File: src/rtl/fsk_symbol_sequencer.sv
// Binary-FSK symbol sequencer: serializes a data word MSB-first and drives a
// preloadable divider with a mark/space count plus a one-cycle init strobe per bit.
module fsk_symbol_sequencer #(
  parameter int DATA_W   = 8,
  parameter int PERIOD_W = 16
) (
  input  logic                clk,
  input  logic                rst,
  input  logic [DATA_W-1:0]   data_in,
  input  logic                data_valid,
  output logic                data_ready,
  input  logic [PERIOD_W-1:0] bit_period,
  input  logic [8:0]          cnt_mark,
  input  logic [8:0]          cnt_space,
  output logic [8:0]          cnt_ext,
  output logic                init,
  output logic                tx_bit,
  output logic                busy,
  output logic                done
);

  localparam logic [0:0] IDLE = 1'b0;
  localparam logic [0:0] SEND = 1'b1;
  localparam int IDX_W = (DATA_W > 1) ? $clog2(DATA_W) : 1;

  logic [0:0]          state;
  logic [DATA_W-1:0]   shift_reg;
  logic [PERIOD_W-1:0] period_reg;
  logic [PERIOD_W-1:0] period_cnt;
  logic [IDX_W-1:0]    bit_idx;
  logic                bit_end;
  logic                last_bit;
  logic                head_bit;
  logic                next_bit;

  assign data_ready = (state == IDLE);
  assign bit_end    = (period_cnt == period_reg);
  assign last_bit   = (bit_idx == IDX_W'(DATA_W - 1));
  assign head_bit   = data_in[DATA_W-1];
  // shift_reg already has the first bit removed, so its MSB is the upcoming bit
  assign next_bit   = shift_reg[DATA_W-1];

  always_ff @(posedge clk or posedge rst) begin
    if (rst) begin
      state      <= IDLE;
      shift_reg  <= '0;
      period_reg <= '0;
      period_cnt <= '0;
      bit_idx    <= '0;
      cnt_ext    <= '0;
      init       <= 1'b1;
      tx_bit     <= 1'b0;
      busy       <= 1'b0;
      done       <= 1'b0;
    end else begin
      done <= 1'b0;
      case (state)
        IDLE: begin
          init    <= 1'b1;
          cnt_ext <= cnt_space;
          tx_bit  <= 1'b0;
          busy    <= 1'b0;
          if (data_valid) begin
            // Handshake edge also launches bit 0 so its init lands in the next cycle
            state      <= SEND;
            busy       <= 1'b1;
            shift_reg  <= data_in << 1;
            period_reg <= (bit_period == '0) ? PERIOD_W'(1) : bit_period;
            period_cnt <= PERIOD_W'(1);
            bit_idx    <= '0;
            tx_bit     <= head_bit;
            cnt_ext    <= head_bit ? cnt_mark : cnt_space;
          end
        end
        SEND: begin
          if (bit_end) begin
            init <= 1'b1;
            if (last_bit) begin
              state      <= IDLE;
              busy       <= 1'b0;
              done       <= 1'b1;
              cnt_ext    <= cnt_space;
              tx_bit     <= 1'b0;
              shift_reg  <= '0;
              period_cnt <= '0;
              bit_idx    <= '0;
            end else begin
              bit_idx    <= bit_idx + 1'b1;
              period_cnt <= PERIOD_W'(1);
              shift_reg  <= shift_reg << 1;
              tx_bit     <= next_bit;
              cnt_ext    <= next_bit ? cnt_mark : cnt_space;
            end
          end else begin
            init       <= 1'b0;
            period_cnt <= period_cnt + 1'b1;
          end
        end
        default: state <= IDLE;
      endcase
    end
  end

endmodule

File: config.mk
export PLATFORM = asap7
export DESIGN_NAME = fsk_symbol_sequencer
export DESIGN_NICKNAME = d
export VERILOG_FILES = /design/src/rtl/fsk_symbol_sequencer.sv
export SDC_FILE = /design/constraint.sdc
export NUM_CORES = 1
export LEC_CHECK = 0
export BUFFER_PORTS_ARGS = -buffer_cell BUFx3_ASAP7_75t_R
export CAP_MARGIN = 10
export CORE_UTILIZATION = 52
export CORNER = TC
export CTS_CLUSTER_SIZE = 8
export DETAILED_ROUTE_END_ITERATION = 8
export PLACE_DENSITY = 0.86
export SLEW_MARGIN = 20
export SYNTH_ARGS = -nofsm -noshare
export SYNTH_HDL_FRONTEND = slang
export SYNTH_SLANG_ARGS = --single-unit
File: constraint.sdc
# times in ps, capacitances in fF
create_clock -name clk -period 295 [get_ports clk]
set_input_delay 44.25 -clock clk [delete_from_list [all_inputs] [get_ports clk]]
set_output_delay 44.25 -clock clk [all_outputs]
set_load 1 [all_outputs]
## Yosys cells after proc, flatten, opt, wreduce, memory -nomap -nowiden

Cells that the tools add are included.
W data, S select, Z words.

- Bits in registers: 57
- Input bits: 45
- Output and inout port bits: 14
- Word-level logic and storage cells: 57

- $add $sub $neg: 2
- Equality and inequality tests: 5
- Mux-type cells: 35
- Bitwise operators: 1
- Reductions and logical operators: 4

Operator list:

| operator | count |
|---|---|
| $mux W16 | 3 |
| $mux W9 | 5 |
| $pmux W16 S2 | 1 |
| $mux W8 | 3 |
| $pmux W9 S2 | 1 |
| $add A16 B1 Y16 const B | 1 |
| $eq A16 B16 Y1 | 1 |
| $logic_not A16 Y1 | 1 |
| $pmux W8 S2 | 1 |
| $mux W1 | 13 |
| $mux W3 | 3 |
| $pmux W1 S2 | 4 |
| $pmux W3 S2 | 1 |
| $reduce_and A2 Y1 | 3 |
| $ne A2 B1 Y1 const B | 2 |
| $add A3 B1 Y3 const B | 1 |
| $eq A3 B3 Y1 const B | 1 |
| $ne A2 B2 Y1 const B | 1 |
| $not A1 Y1 | 1 |

## Logic depth before layout (Yosys ltp)

Gate-level depths: netlist (run 1).

- Word-level depth: 4
- Gate-level depth with buffers: 9
- Gate-level depth less buffers: 6

## Worst setup path after synthesis (run 1)

Ideal clock, no wire load.

- Path kind: register -> register
- Start point: register period_cnt[6]
- End point: register cnt_ext[0]
- Setup time: 8.4 ps
- Arrival time: 321.3 ps
- Required time: 286.6 ps
- Path slack: -34.7 ps
- Stages on the path, launching flop included: 9
- Clock period less this slack: 329.7 ps
- Cell sequence: DFFASRHQNx1 > XOR2x2 > OR4x1 > OR5x1 > OA21x2 > BUFx6f > BUFx12f > AO22x1 > AO21x2

- Word-level cells in the longest chain between the ends: 2

RTL lines:

| what | line | text |
|---|---|---|
| start, declared | 29 | `logic [PERIOD_W-1:0] period_cnt;` |
| start signal, assigned | 96 | `period_cnt <= period_cnt + 1'b1;` |
| $eq A16 B16 Y1 | 37 | `assign bit_end = (period_cnt == period_reg);` |
| $ne A2 B1 Y1 (no source line) | - |  |
| end signal, assigned | 60 | `cnt_ext <= cnt_space;` |
| end signal, assigned | 72 | `cnt_ext <= head_bit ? cnt_mark : cnt_space;` |
| end signal, assigned | 82 | `cnt_ext <= cnt_space;` |
| end, declared | 15 | `output logic [8:0] cnt_ext,` |

No other way between the ends.
A chain may end at the register's enable or synchronous reset.

## Worst setup path in the final report (run 1)

- Start point: register period_cnt[0]
- End point: register period_cnt[15]

- Word-level cells in the longest chain between the ends: 3

RTL lines:

| what | line | text |
|---|---|---|
| $add A16 B1 Y16 or $eq A16 B16 Y1 (tied branches) | 96, 37 |  |
| $mux W16 (*) | 76 | `if (bit_end) begin` |
| $pmux W16 S2 (*) | 57 | `case (state)` |

Mark *: on every way between the ends. The rest lies on a longest branch, timed or not.

==> results.cfg, run 1 <==
[layout]
nNetsFinal = 550
drive_above_1_share = 0.422
antenna_cells = 0
syn_to_final_growth_pct = 32.2
postLayoutCoreUtil = 0.697

[synth]
synth_common_cells = DFFASRHQNx1, AO21x1, INVx1, OA21x2, AND3x1
synth.most_common_cell = DFFASRHQNx1
synth_top_area_share = 0.448
seq_area_frac_synth = 0.448
ys_warn_count = 1
synth_cell_types = 30
synthTopCellsByArea = DFFASRHQNx1, AO21x1, OA21x2
async_flop_share = 1.00
synthFlopType = DFFASRHQNx1
ys_ff_latch = 56
syn_inst = 330
netlist_area_um2 = 47.4
yosys.area.top_type = DFFASRHQNx1
synth.avg_cell_area_um2 = 0.144

[routing]
drcViolationCount = 0
drt_iter0_markers = 89
wl_m2_um = 336
wl_m3_um = 520
routedWlPerCell_um = 1.78
drt_first_pass_iters = 4
viasPerCell = 6.59
num_vias = 3792
antenna_left = 0
dr_wl_m4_um = 115
routed_wl_mm = 1.02

[hold_path]
whs_path_depth = 4
worstHoldEndpoint = shift_reg[3]
hold_path.class = primary input to flip-flop
hold_start = data_in[2]

[global_route]
grt_pass1_wl_mm = 1.63
grt_usage = 0.0922
grt_max_degree = 32
grt_pass1_vias = 3571
grt-ovfl-total = 0

[sta]
drv_slew = 0
max-slew-margin-rel = 0.602
finClkSkew_ps = 6.54
tns_ps = -849
post-route-period-util = 1.12
worst-slew-pin-transition_ps = 127
setup_violations = 38
clock.fmax_ghz = 3.03
rsz0062_at_grt = yes
finalWorstSetupSlack_ps = -35.1
holdWs_ps = 11.3
final_hold_viol_count = 0
fin_crit_ps = 330

[floorplan]
fp.coreArea_um2 = 89.8
dieArea_um2 = 133
die_w_um = 11.5
rows = 35
die_y_um = 11.5
start_util = 0.527
pin_count = 59

[power]
powerDensity_nw_per_um2 = 8050
power_switching_mw = 0.164
seqPwrFrac = 0.457
ir_drop_mv = 3.33
swShare = 0.325
internal_power_mw = 0.340
combPwrFrac = 0.365
finalPower_mw = 0.504
p_clk_frac = 0.179
leakage_nw = 51.9

[job]
maxCapViolations = 0

[critical_path]
critPathBufInv = 1
r2r-start = period_cnt[0]
critPathTopFamily = simple AND/OR/NAND/NOR gates
r2r_slack_ps = -35
arrival_ps = 375
reg2reg_to = period_cnt[15]
crit_type = flip-flop to flip-flop
startpoint_type = flip-flop
critPathMaxStageDelay_ps = 80
worstPathCellList = BUFx3 -> OR5x1 -> OR4x1 -> OR3x1 -> NOR2x1 -> AND4x1 -> AO21x1
worst-path-max-fanout = 5
crit_cells = 7
cpMaxStageDelayCell = DFFASRHQNx1
crit_path_end_kind = flip-flop
crit_required_ps = 340
r2r_cells = 7

[placed_design]
portBuffers = 58
place.gp.congestion = 0.595
dp_hpwl_um = 747

[clock_tree]
cts_root_buf = BUFx2
clk_pin_slew_worst_paths_ps = 49
cts_made_buffers = 5
htreeDepth = 2
clock_path_buffers = 2
cts.sinks = 56
clk_latency_ps = 60
cts_tree = built

[status]
outcome = finished, violations left
violations = setup timing
-- cell usage in the layout, fill, tap and decap left out, types with 7 or more instances in the layout --
cell type and instances:
AND3x1 19, TIEHIx1 56, INVx1 36, NAND2x1 18, AO21x2 8, BUFx2 28, OR4x1 8, OA21x2 24
BUFx6f 7, BUFx3 99, AO22x2 8, AND2x2 10, AO21x1 44, NOR2x1 16, XOR2x2 15, DFFASRHQNx1 56
AOI211x1 7
-- layer usage --
metal / track usage / part of all wire
M3: 0.189 / 0.51
M2: 0.201 / 0.33
M4: 0.0256 / 0.11
M5: 0.0363 / 0.050
M7: 0 / 0
M6: 0 / 0
-- worst max path at each step --
stage / from / endpoint / slack (ps)
final: period_cnt[0] / period_cnt[15] / -35
after detailed placement: period_cnt[0] / period_cnt[15] / -28
after CTS: period_cnt[0] / period_cnt[15] / -28
after global placement: period_cnt[6] / cnt_ext[2] / -19
after floorplan: period_cnt[6] / cnt_ext[0] / -34
after global routing: period_cnt[0] / period_cnt[15] / -40
-- cell type report --
cell class,instances,area (um2)
Clock buffer,5,0.365
Clock inverter,2,0.146
Fill cell,423,27.2
Inverter,38,1.71
Multi-Input combinational cell,218,23.1
Sequential cell,56,21.2
Tap cell,70,2.04
Tie cell,56,2.45
Timing Repair Buffer,130,11.6
-- cells by family (layout without fill, tap and decap cells) --
kind of cell / after synthesis / after routing / share of synthesized area
AND/OR/NAND/NOR: 99 / 99 / 0.195
flip-flops: 56 / 56 / 0.448
buffers and inverters: 55 / 175 / 0.0708
XOR/XNOR: 16 / 16 / 0.0545
AO/OA/AOI/OAI: 103 / 103 / 0.231
other: 1 / 56 / 0.000923
-- stage by stage --
stage / cell area, um2 / setup WS, ps / std cells
floorplan: 49.9 / -33.6 / 385
global placement: 58.7 / -18.8 / 535
detailed placement: 58.7 / -28.4 / 535
CTS: 62.2 / -28.0 / 572
global route: 62.6 / -39.8 / 575
finish: 62.6 / -35.1 / 575
-- worst register-to-register path, delay by kind of cell, from the launching register on --
kind                   cells  stage delay [ps]
flip-flops                 1               80
buffers and inverters      1               29
AO/OA/AOI/OAI              1               17
AND/OR/NAND/NOR            5              190
-- power groups by stage --
stage / logic [mW] / registers [mW] / clock network, mW
floorplan: 0.105 / 0.240 / 0
detailed placement: 0.170 / 0.236 / 0
global route: 0.191 / 0.232 / 0.0954
CTS: 0.181 / 0.230 / 0.0899
finish: 0.184 / 0.230 / 0.0900
global placement: 0.166 / 0.236 / 0
-- timing repair --
action | CTS | global route
resized for setup | 20 | 5
setup endpoints to repair | 38 | 40
setup buffers | 6 | 2
pin swaps | 17 | 9
endpoints found under the hold margin | 26 | 0
gates cloned | 1 | 1
hold buffers | 23 | 0
No activity file was read; power rests on OpenSTA's default activity.
==> run 2, diff against run 1 <==
--- a/config.mk
+++ b/config.mk
@@ -7,11 +7,13 @@
 export LEC_CHECK = 0
 export BUFFER_PORTS_ARGS = -buffer_cell BUFx3_ASAP7_75t_R
 export CAP_MARGIN = 10
+export CORE_MARGIN = 1
 export CORE_UTILIZATION = 52
 export CORNER = TC
 export CTS_CLUSTER_SIZE = 8
 export DETAILED_ROUTE_END_ITERATION = 8
 export PLACE_DENSITY = 0.86
+export REMOVE_ABC_BUFFERS = 1
 export SLEW_MARGIN = 20
 export SYNTH_ARGS = -nofsm -noshare
 export SYNTH_HDL_FRONTEND = slang
==> run 2 against run 1 <==
Net effect: critical endpoint is now bit_idx[2]; cell area rose by 1.2%; utilization rose by 0.86 points; worst setup slack gained 1.6 ps; critical path depth did not move; worst hold slack got worse by 1.9 ps; clock skew grew 1.4 ps; the flow still finishes with violations (setup timing); maximum frequency is 0.49% higher; flip-flop and latch count unchanged; die area unchanged; highest routed layer unchanged.
==> results.cfg, run 2 (same netlist as run 1, synthesis figures left out) <==
[status]
outcome = finished, violations left
violations = setup timing

[sta]
finClkSkew_ps = 7.90
setup_violations = 38
worst-slew-pin-transition_ps = 136
final_hold_viol_count = 0
finalWorstSetupSlack_ps = -33.5
post-route-period-util = 1.11
fin_crit_ps = 329
drv_slew = 0
rsz0062_at_grt = yes
clock.fmax_ghz = 3.04
max-slew-margin-rel = 0.575

[routing]
drt_iter0_markers = 74
drt_first_pass_iters = 4
routed_wl_mm = 1.03
dr_wl_m4_um = 105
wl_m2_um = 350
wl_m3_um = 532
drcViolationCount = 0
viasPerCell = 6.50
antenna_left = 0
num_vias = 3758
routedWlPerCell_um = 1.79

[hold_path]
worstHoldEndpoint = period_reg[14]
hold_path.class = primary input to flip-flop
hold_start = bit_period[14]
whs_path_depth = 3

[placed_design]
place.gp.congestion = 0.577
dpl-instance-area_um2 = 58.6
dp_hpwl_um = 725
portBuffers = 58

[floorplan]
die_y_um = 11.5
dieArea_um2 = 133
start_util = 0.527
pin_count = 59
fp.coreArea_um2 = 89.8
die_w_um = 11.5
rows = 35

[clock_tree]
cts_tree = built
clock_path_buffers = 2
htreeDepth = 2
cts_made_buffers = 5
cts.sinks = 56
clk_latency_ps = 62
clk_pin_slew_worst_paths_ps = 54
cts_root_buf = BUFx2

[critical_path]
critPathBufInv = 1
cpMaxStageDelayCell = DFFASRHQNx1
reg2reg_to = bit_idx[2]
crit_path_end_kind = flip-flop
worstPathCellList = XOR2x2 -> OR4x1 -> OR5x1 -> BUFx3 -> OR3x1 -> OAI21x1 -> AO32x1
critPathTopFamily = simple AND/OR/NAND/NOR gates
crit_required_ps = 336
crit_type = flip-flop to flip-flop
arrival_ps = 369
r2r-start = period_reg[9]
worst-path-max-fanout = 4
startpoint_type = flip-flop
r2r_slack_ps = -34
r2r_cells = 7
critPathMaxStageDelay_ps = 75

[layout]
fin_area_um2 = 63.4
drive_above_1_share = 0.433
final_cell_mix = BUFx3, DFFASRHQNx1, TIEHIx1, AO21x1, INVx1
postLayoutCoreUtil = 0.706
syn_to_final_growth_pct = 33.8
nNetsFinal = 552
antenna_cells = 0
final_common_cell = BUFx3

[power]
leakage_nw = 53.3
powerDensity_nw_per_um2 = 8450
finalPower_mw = 0.535
ir_drop_mv = 3.17

[global_route]
grt_pass1_vias = 3598
grt_max_degree = 31
grt_usage = 0.0916
grt-ovfl-total = 0
grt_pass1_wl_mm = 1.64

[job]
maxCapViolations = 0
## run 2: timing repair
action                                  4_1_cts  5_1_grt
pin swaps                                     6       26
hold buffers                                 22        1
gates resized for setup                       8       21
gates cloned                                  2        2
setup buffers                                 8        2
endpoints found under the setup margin       40       40
hold endpoints to repair                     22        1
## run 2: how the worst max path moves through the flow
stage	from	end	slack (ps)	cells after the start
final	period_reg[9]	bit_idx[2]	-34	7
after global routing	period_reg[9]	bit_idx[2]	-38	7
after detailed placement	period_cnt[1]	period_cnt[15]	-27	6
after CTS	period_cnt[6]	bit_idx[2]	-27	7
after global placement	period_cnt[1]	period_cnt[12]	-21	5
after floorplan	state	bit_idx[0]	-94	3
## run 2: power by group
group          internal (mW)  switching (mW)
combinational          0.111          0.0762
sequential             0.209          0.0200
clock                 0.0456          0.0734
total                  0.366           0.170
## run 2: through the flow
step                      std cells  hold slack, ps  setup TNS, ps  setup WS, ps
after floorplan                 368            52.0          -2802         -93.7
after global placement          533            62.4           -563         -20.9
after detailed placement        533            62.8           -666         -26.8
after CTS                       573            1.76           -758         -27.5
after global routing            578            6.23           -933         -37.5
final                           578            9.44           -805         -33.5
## run 2: layout make-up
type                    instances  area [um2]
tie cells                      56        2.45
repair buffers                132        11.9
fillers                       393        26.4
flip-flops and latches         56        21.2
clock buffers                   7       0.744
well taps                      70        2.04
multi-input cells             218        23.2
clock inverters                 1       0.117
inverters                      38        1.71
## run 2: worst register-to-register path: stages, from the launching register on
cell and delay [ps]:
DFFASRHQNx1 75, XOR2x2 33, OR4x1 37, OR5x1 54, BUFx3 30, OR3x1 35
OAI21x1 16, AO32x1 27
## run 2: per-layer routing
layer | vias to the layer above | GRT usage | part of all wire
M1 | 1433 | - | -
M2 | 2008 | 0.198 | 0.34
M3 | 273 | 0.195 | 0.52
M4 | 44 | 0.0226 | 0.10
M5 | 0 | 0.0311 | 0.043
M6 | 0 | 0 | 0
M7 | - | 0 | 0
==> run 3, diff against run 2 <==
--- a/config.mk
+++ b/config.mk
@@ -8,11 +8,11 @@
 export BUFFER_PORTS_ARGS = -buffer_cell BUFx3_ASAP7_75t_R
 export CAP_MARGIN = 10
 export CORE_MARGIN = 1
-export CORE_UTILIZATION = 52
+export CORE_UTILIZATION = 45
 export CORNER = TC
 export CTS_CLUSTER_SIZE = 8
 export DETAILED_ROUTE_END_ITERATION = 8
-export PLACE_DENSITY = 0.86
+export PLACE_DENSITY = 0.78
 export REMOVE_ABC_BUFFERS = 1
 export SLEW_MARGIN = 20
 export SYNTH_ARGS = -nofsm -noshare
==> run 3 against run 2 <==
Net effect: largest cell class unchanged; first-iteration DRC count grew 2.7%; global-route usage shrank 1.1 points; critical path depth is the same; via count is 1.2% lower; the run still ends with setup timing unresolved.
==> results.cfg, run 3 (same netlist as run 1, synthesis figures left out) <==
[layout]
final_common_cell = BUFx3
final_cells = 575
drive_above_1_share = 0.411
antenna_cells = 0
syn_to_final_growth_pct = 31.9
nFillCells = 522
final_cell_mix = BUFx3, DFFASRHQNx1, TIEHIx1, AO21x1, INVx1
fin_area_um2 = 62.5
nNetsFinal = 545

[routing]
drt_iter0_markers = 76
routedWlPerCell_um = 1.70
antenna_left = 0
dr_wl_m4_um = 84
wl_m3_um = 505
routed_wl_um = 975
drt_first_pass_iters = 4
viasPerCell = 6.46
drcViolationCount = 0
wl_m2_um = 340
num_vias = 3713

[sta]
finalWorstSetupSlack_ps = -33.8
holdWs_ps = 9.17
final_hold_viol_count = 0
worst-slew-pin-transition_ps = 138
max-slew-margin-rel = 0.570
setup_violations = 40
tns_ps = -940
finClkSkew_ps = 7.07
post-route-period-util = 1.11
clock.fmax_ghz = 3.04
fin_crit_ps = 329
rsz0062_at_grt = yes
drv_slew = 0

[floorplan]
pin_count = 59
die_w_um = 12.3
dieArea_um2 = 150
die_y_um = 12.3
start_util = 0.465
rows = 37
fp.coreArea_um2 = 102

[job]
maxCapViolations = 0

[global_route]
grt_usage = 0.0809
grt_pass1_vias = 3565
grt_max_degree = 40
grt-ovfl-total = 0
grt_pass1_wl_mm = 1.59

[clock_tree]
htreeDepth = 2
cts_root_buf = BUFx2
cts_made_buffers = 5
cts.sinks = 56
clock_path_buffers = 2
clk_latency_ps = 63
cts_tree = built
clk_pin_slew_worst_paths_ps = 51

[power]
leakage_nw = 51.2
p_clk_frac = 0.196
powerDensity_nw_per_um2 = 8110
combPwrFrac = 0.350
internal_power_mw = 0.340
power_switching_mw = 0.166
swShare = 0.328
seqPwrFrac = 0.454
ir_drop_mv = 3.16

[critical_path]
worst-path-max-fanout = 5
crit_path_end_kind = flip-flop
startpoint_type = flip-flop
arrival_ps = 377
crit_type = flip-flop to flip-flop
crit_required_ps = 343

[placed_design]
dpl-instance-area_um2 = 58.6
portBuffers = 58
dp_hpwl_um = 692
place.gp.congestion = 0.589
placed_cells = 535

[hold_path]
hold_path.class = primary input to flip-flop

[status]
violations = setup timing
outcome = finished, violations left
==> run 3: power by group through the flow <==
| stage | clock, mW | combinational, mW | sequential [mW] |
|---|---|---|---|
| finish | 0.0993 | 0.177 | 0.230 |
| global route | 0.106 | 0.185 | 0.232 |
| CTS | 0.100 | 0.176 | 0.229 |
| detailed placement | 0 | 0.162 | 0.237 |
| global placement | 0 | 0.160 | 0.237 |
| floorplan | 0 | 0.101 | 0.241 |
==> run 3: per-layer routing <==
layer,vias up,global-route usage,part of all wire
M1,1421,-,-
M2,2017,0.171,0.35
M3,225,0.172,0.52
M4,50,0.0200,0.086
M5,0,0.0318,0.046
M6,0,0,0
M7,-,0,0
==> run 3: critical path, stage by stage (launching register included) <==
cell	delay, ps
DFFASRHQNx1	80
BUFx3	28
OR5x1	42
OR4x1	50
OR3x1	46
NOR2x1	20
AND4x1	32
AO21x1	16
==> run 3: final cells by class <==
type,instances,area [um2],share of cell area
Multi-Input combinational cell,218,23.1,0.369
Sequential cell,56,21.2,0.340
Timing Repair Buffer,125,11.2,0.180
Tie cell,56,2.45,0.0392
Tap cell,74,2.16,0.0345
Inverter,38,1.71,0.0273
Clock buffer,6,0.437,0.00700
Clock inverter,2,0.190,0.00303
==> run 3: through the flow <==
step / setup slack (ps) / utilization / power, mW
2_1_floorplan: -93.7 / - / 0.342
3_3_place_gp: -30.3 / 0.574 / 0.397
3_5_place_dp: -31.7 / 0.574 / 0.400
4_1_cts: -33.3 / 0.610 / 0.505
5_1_grt: -41.0 / 0.613 / 0.523
6_report: -33.8 / 0.613 / 0.506
==> run 3: timing repair <==
item	4_1_cts	5_1_grt
pin swaps	13	6
hold buffers	23	0
setup buffers	4	1
gates cloned	3	1
endpoints found under the setup margin	40	39
resized for setup	17	6
hold endpoints to repair	44	0
==> run 3: worst paths after layout <==
path	start	slack, ps	depth (start not counted)	endpoint
min in group asynchronous	rst	12	3	period_cnt[11]
worst min-delay path	data_in[3]	9	4	shift_reg[4]
worst min register to register	shift_reg[5]	61	1	shift_reg[5]
worst max-delay path	period_cnt[0]	-34	7	period_cnt[15]
worst max register to register	period_cnt[0]	-34	7	period_cnt[15]
max in group asynchronous	rst	199	4	cnt_ext[4]
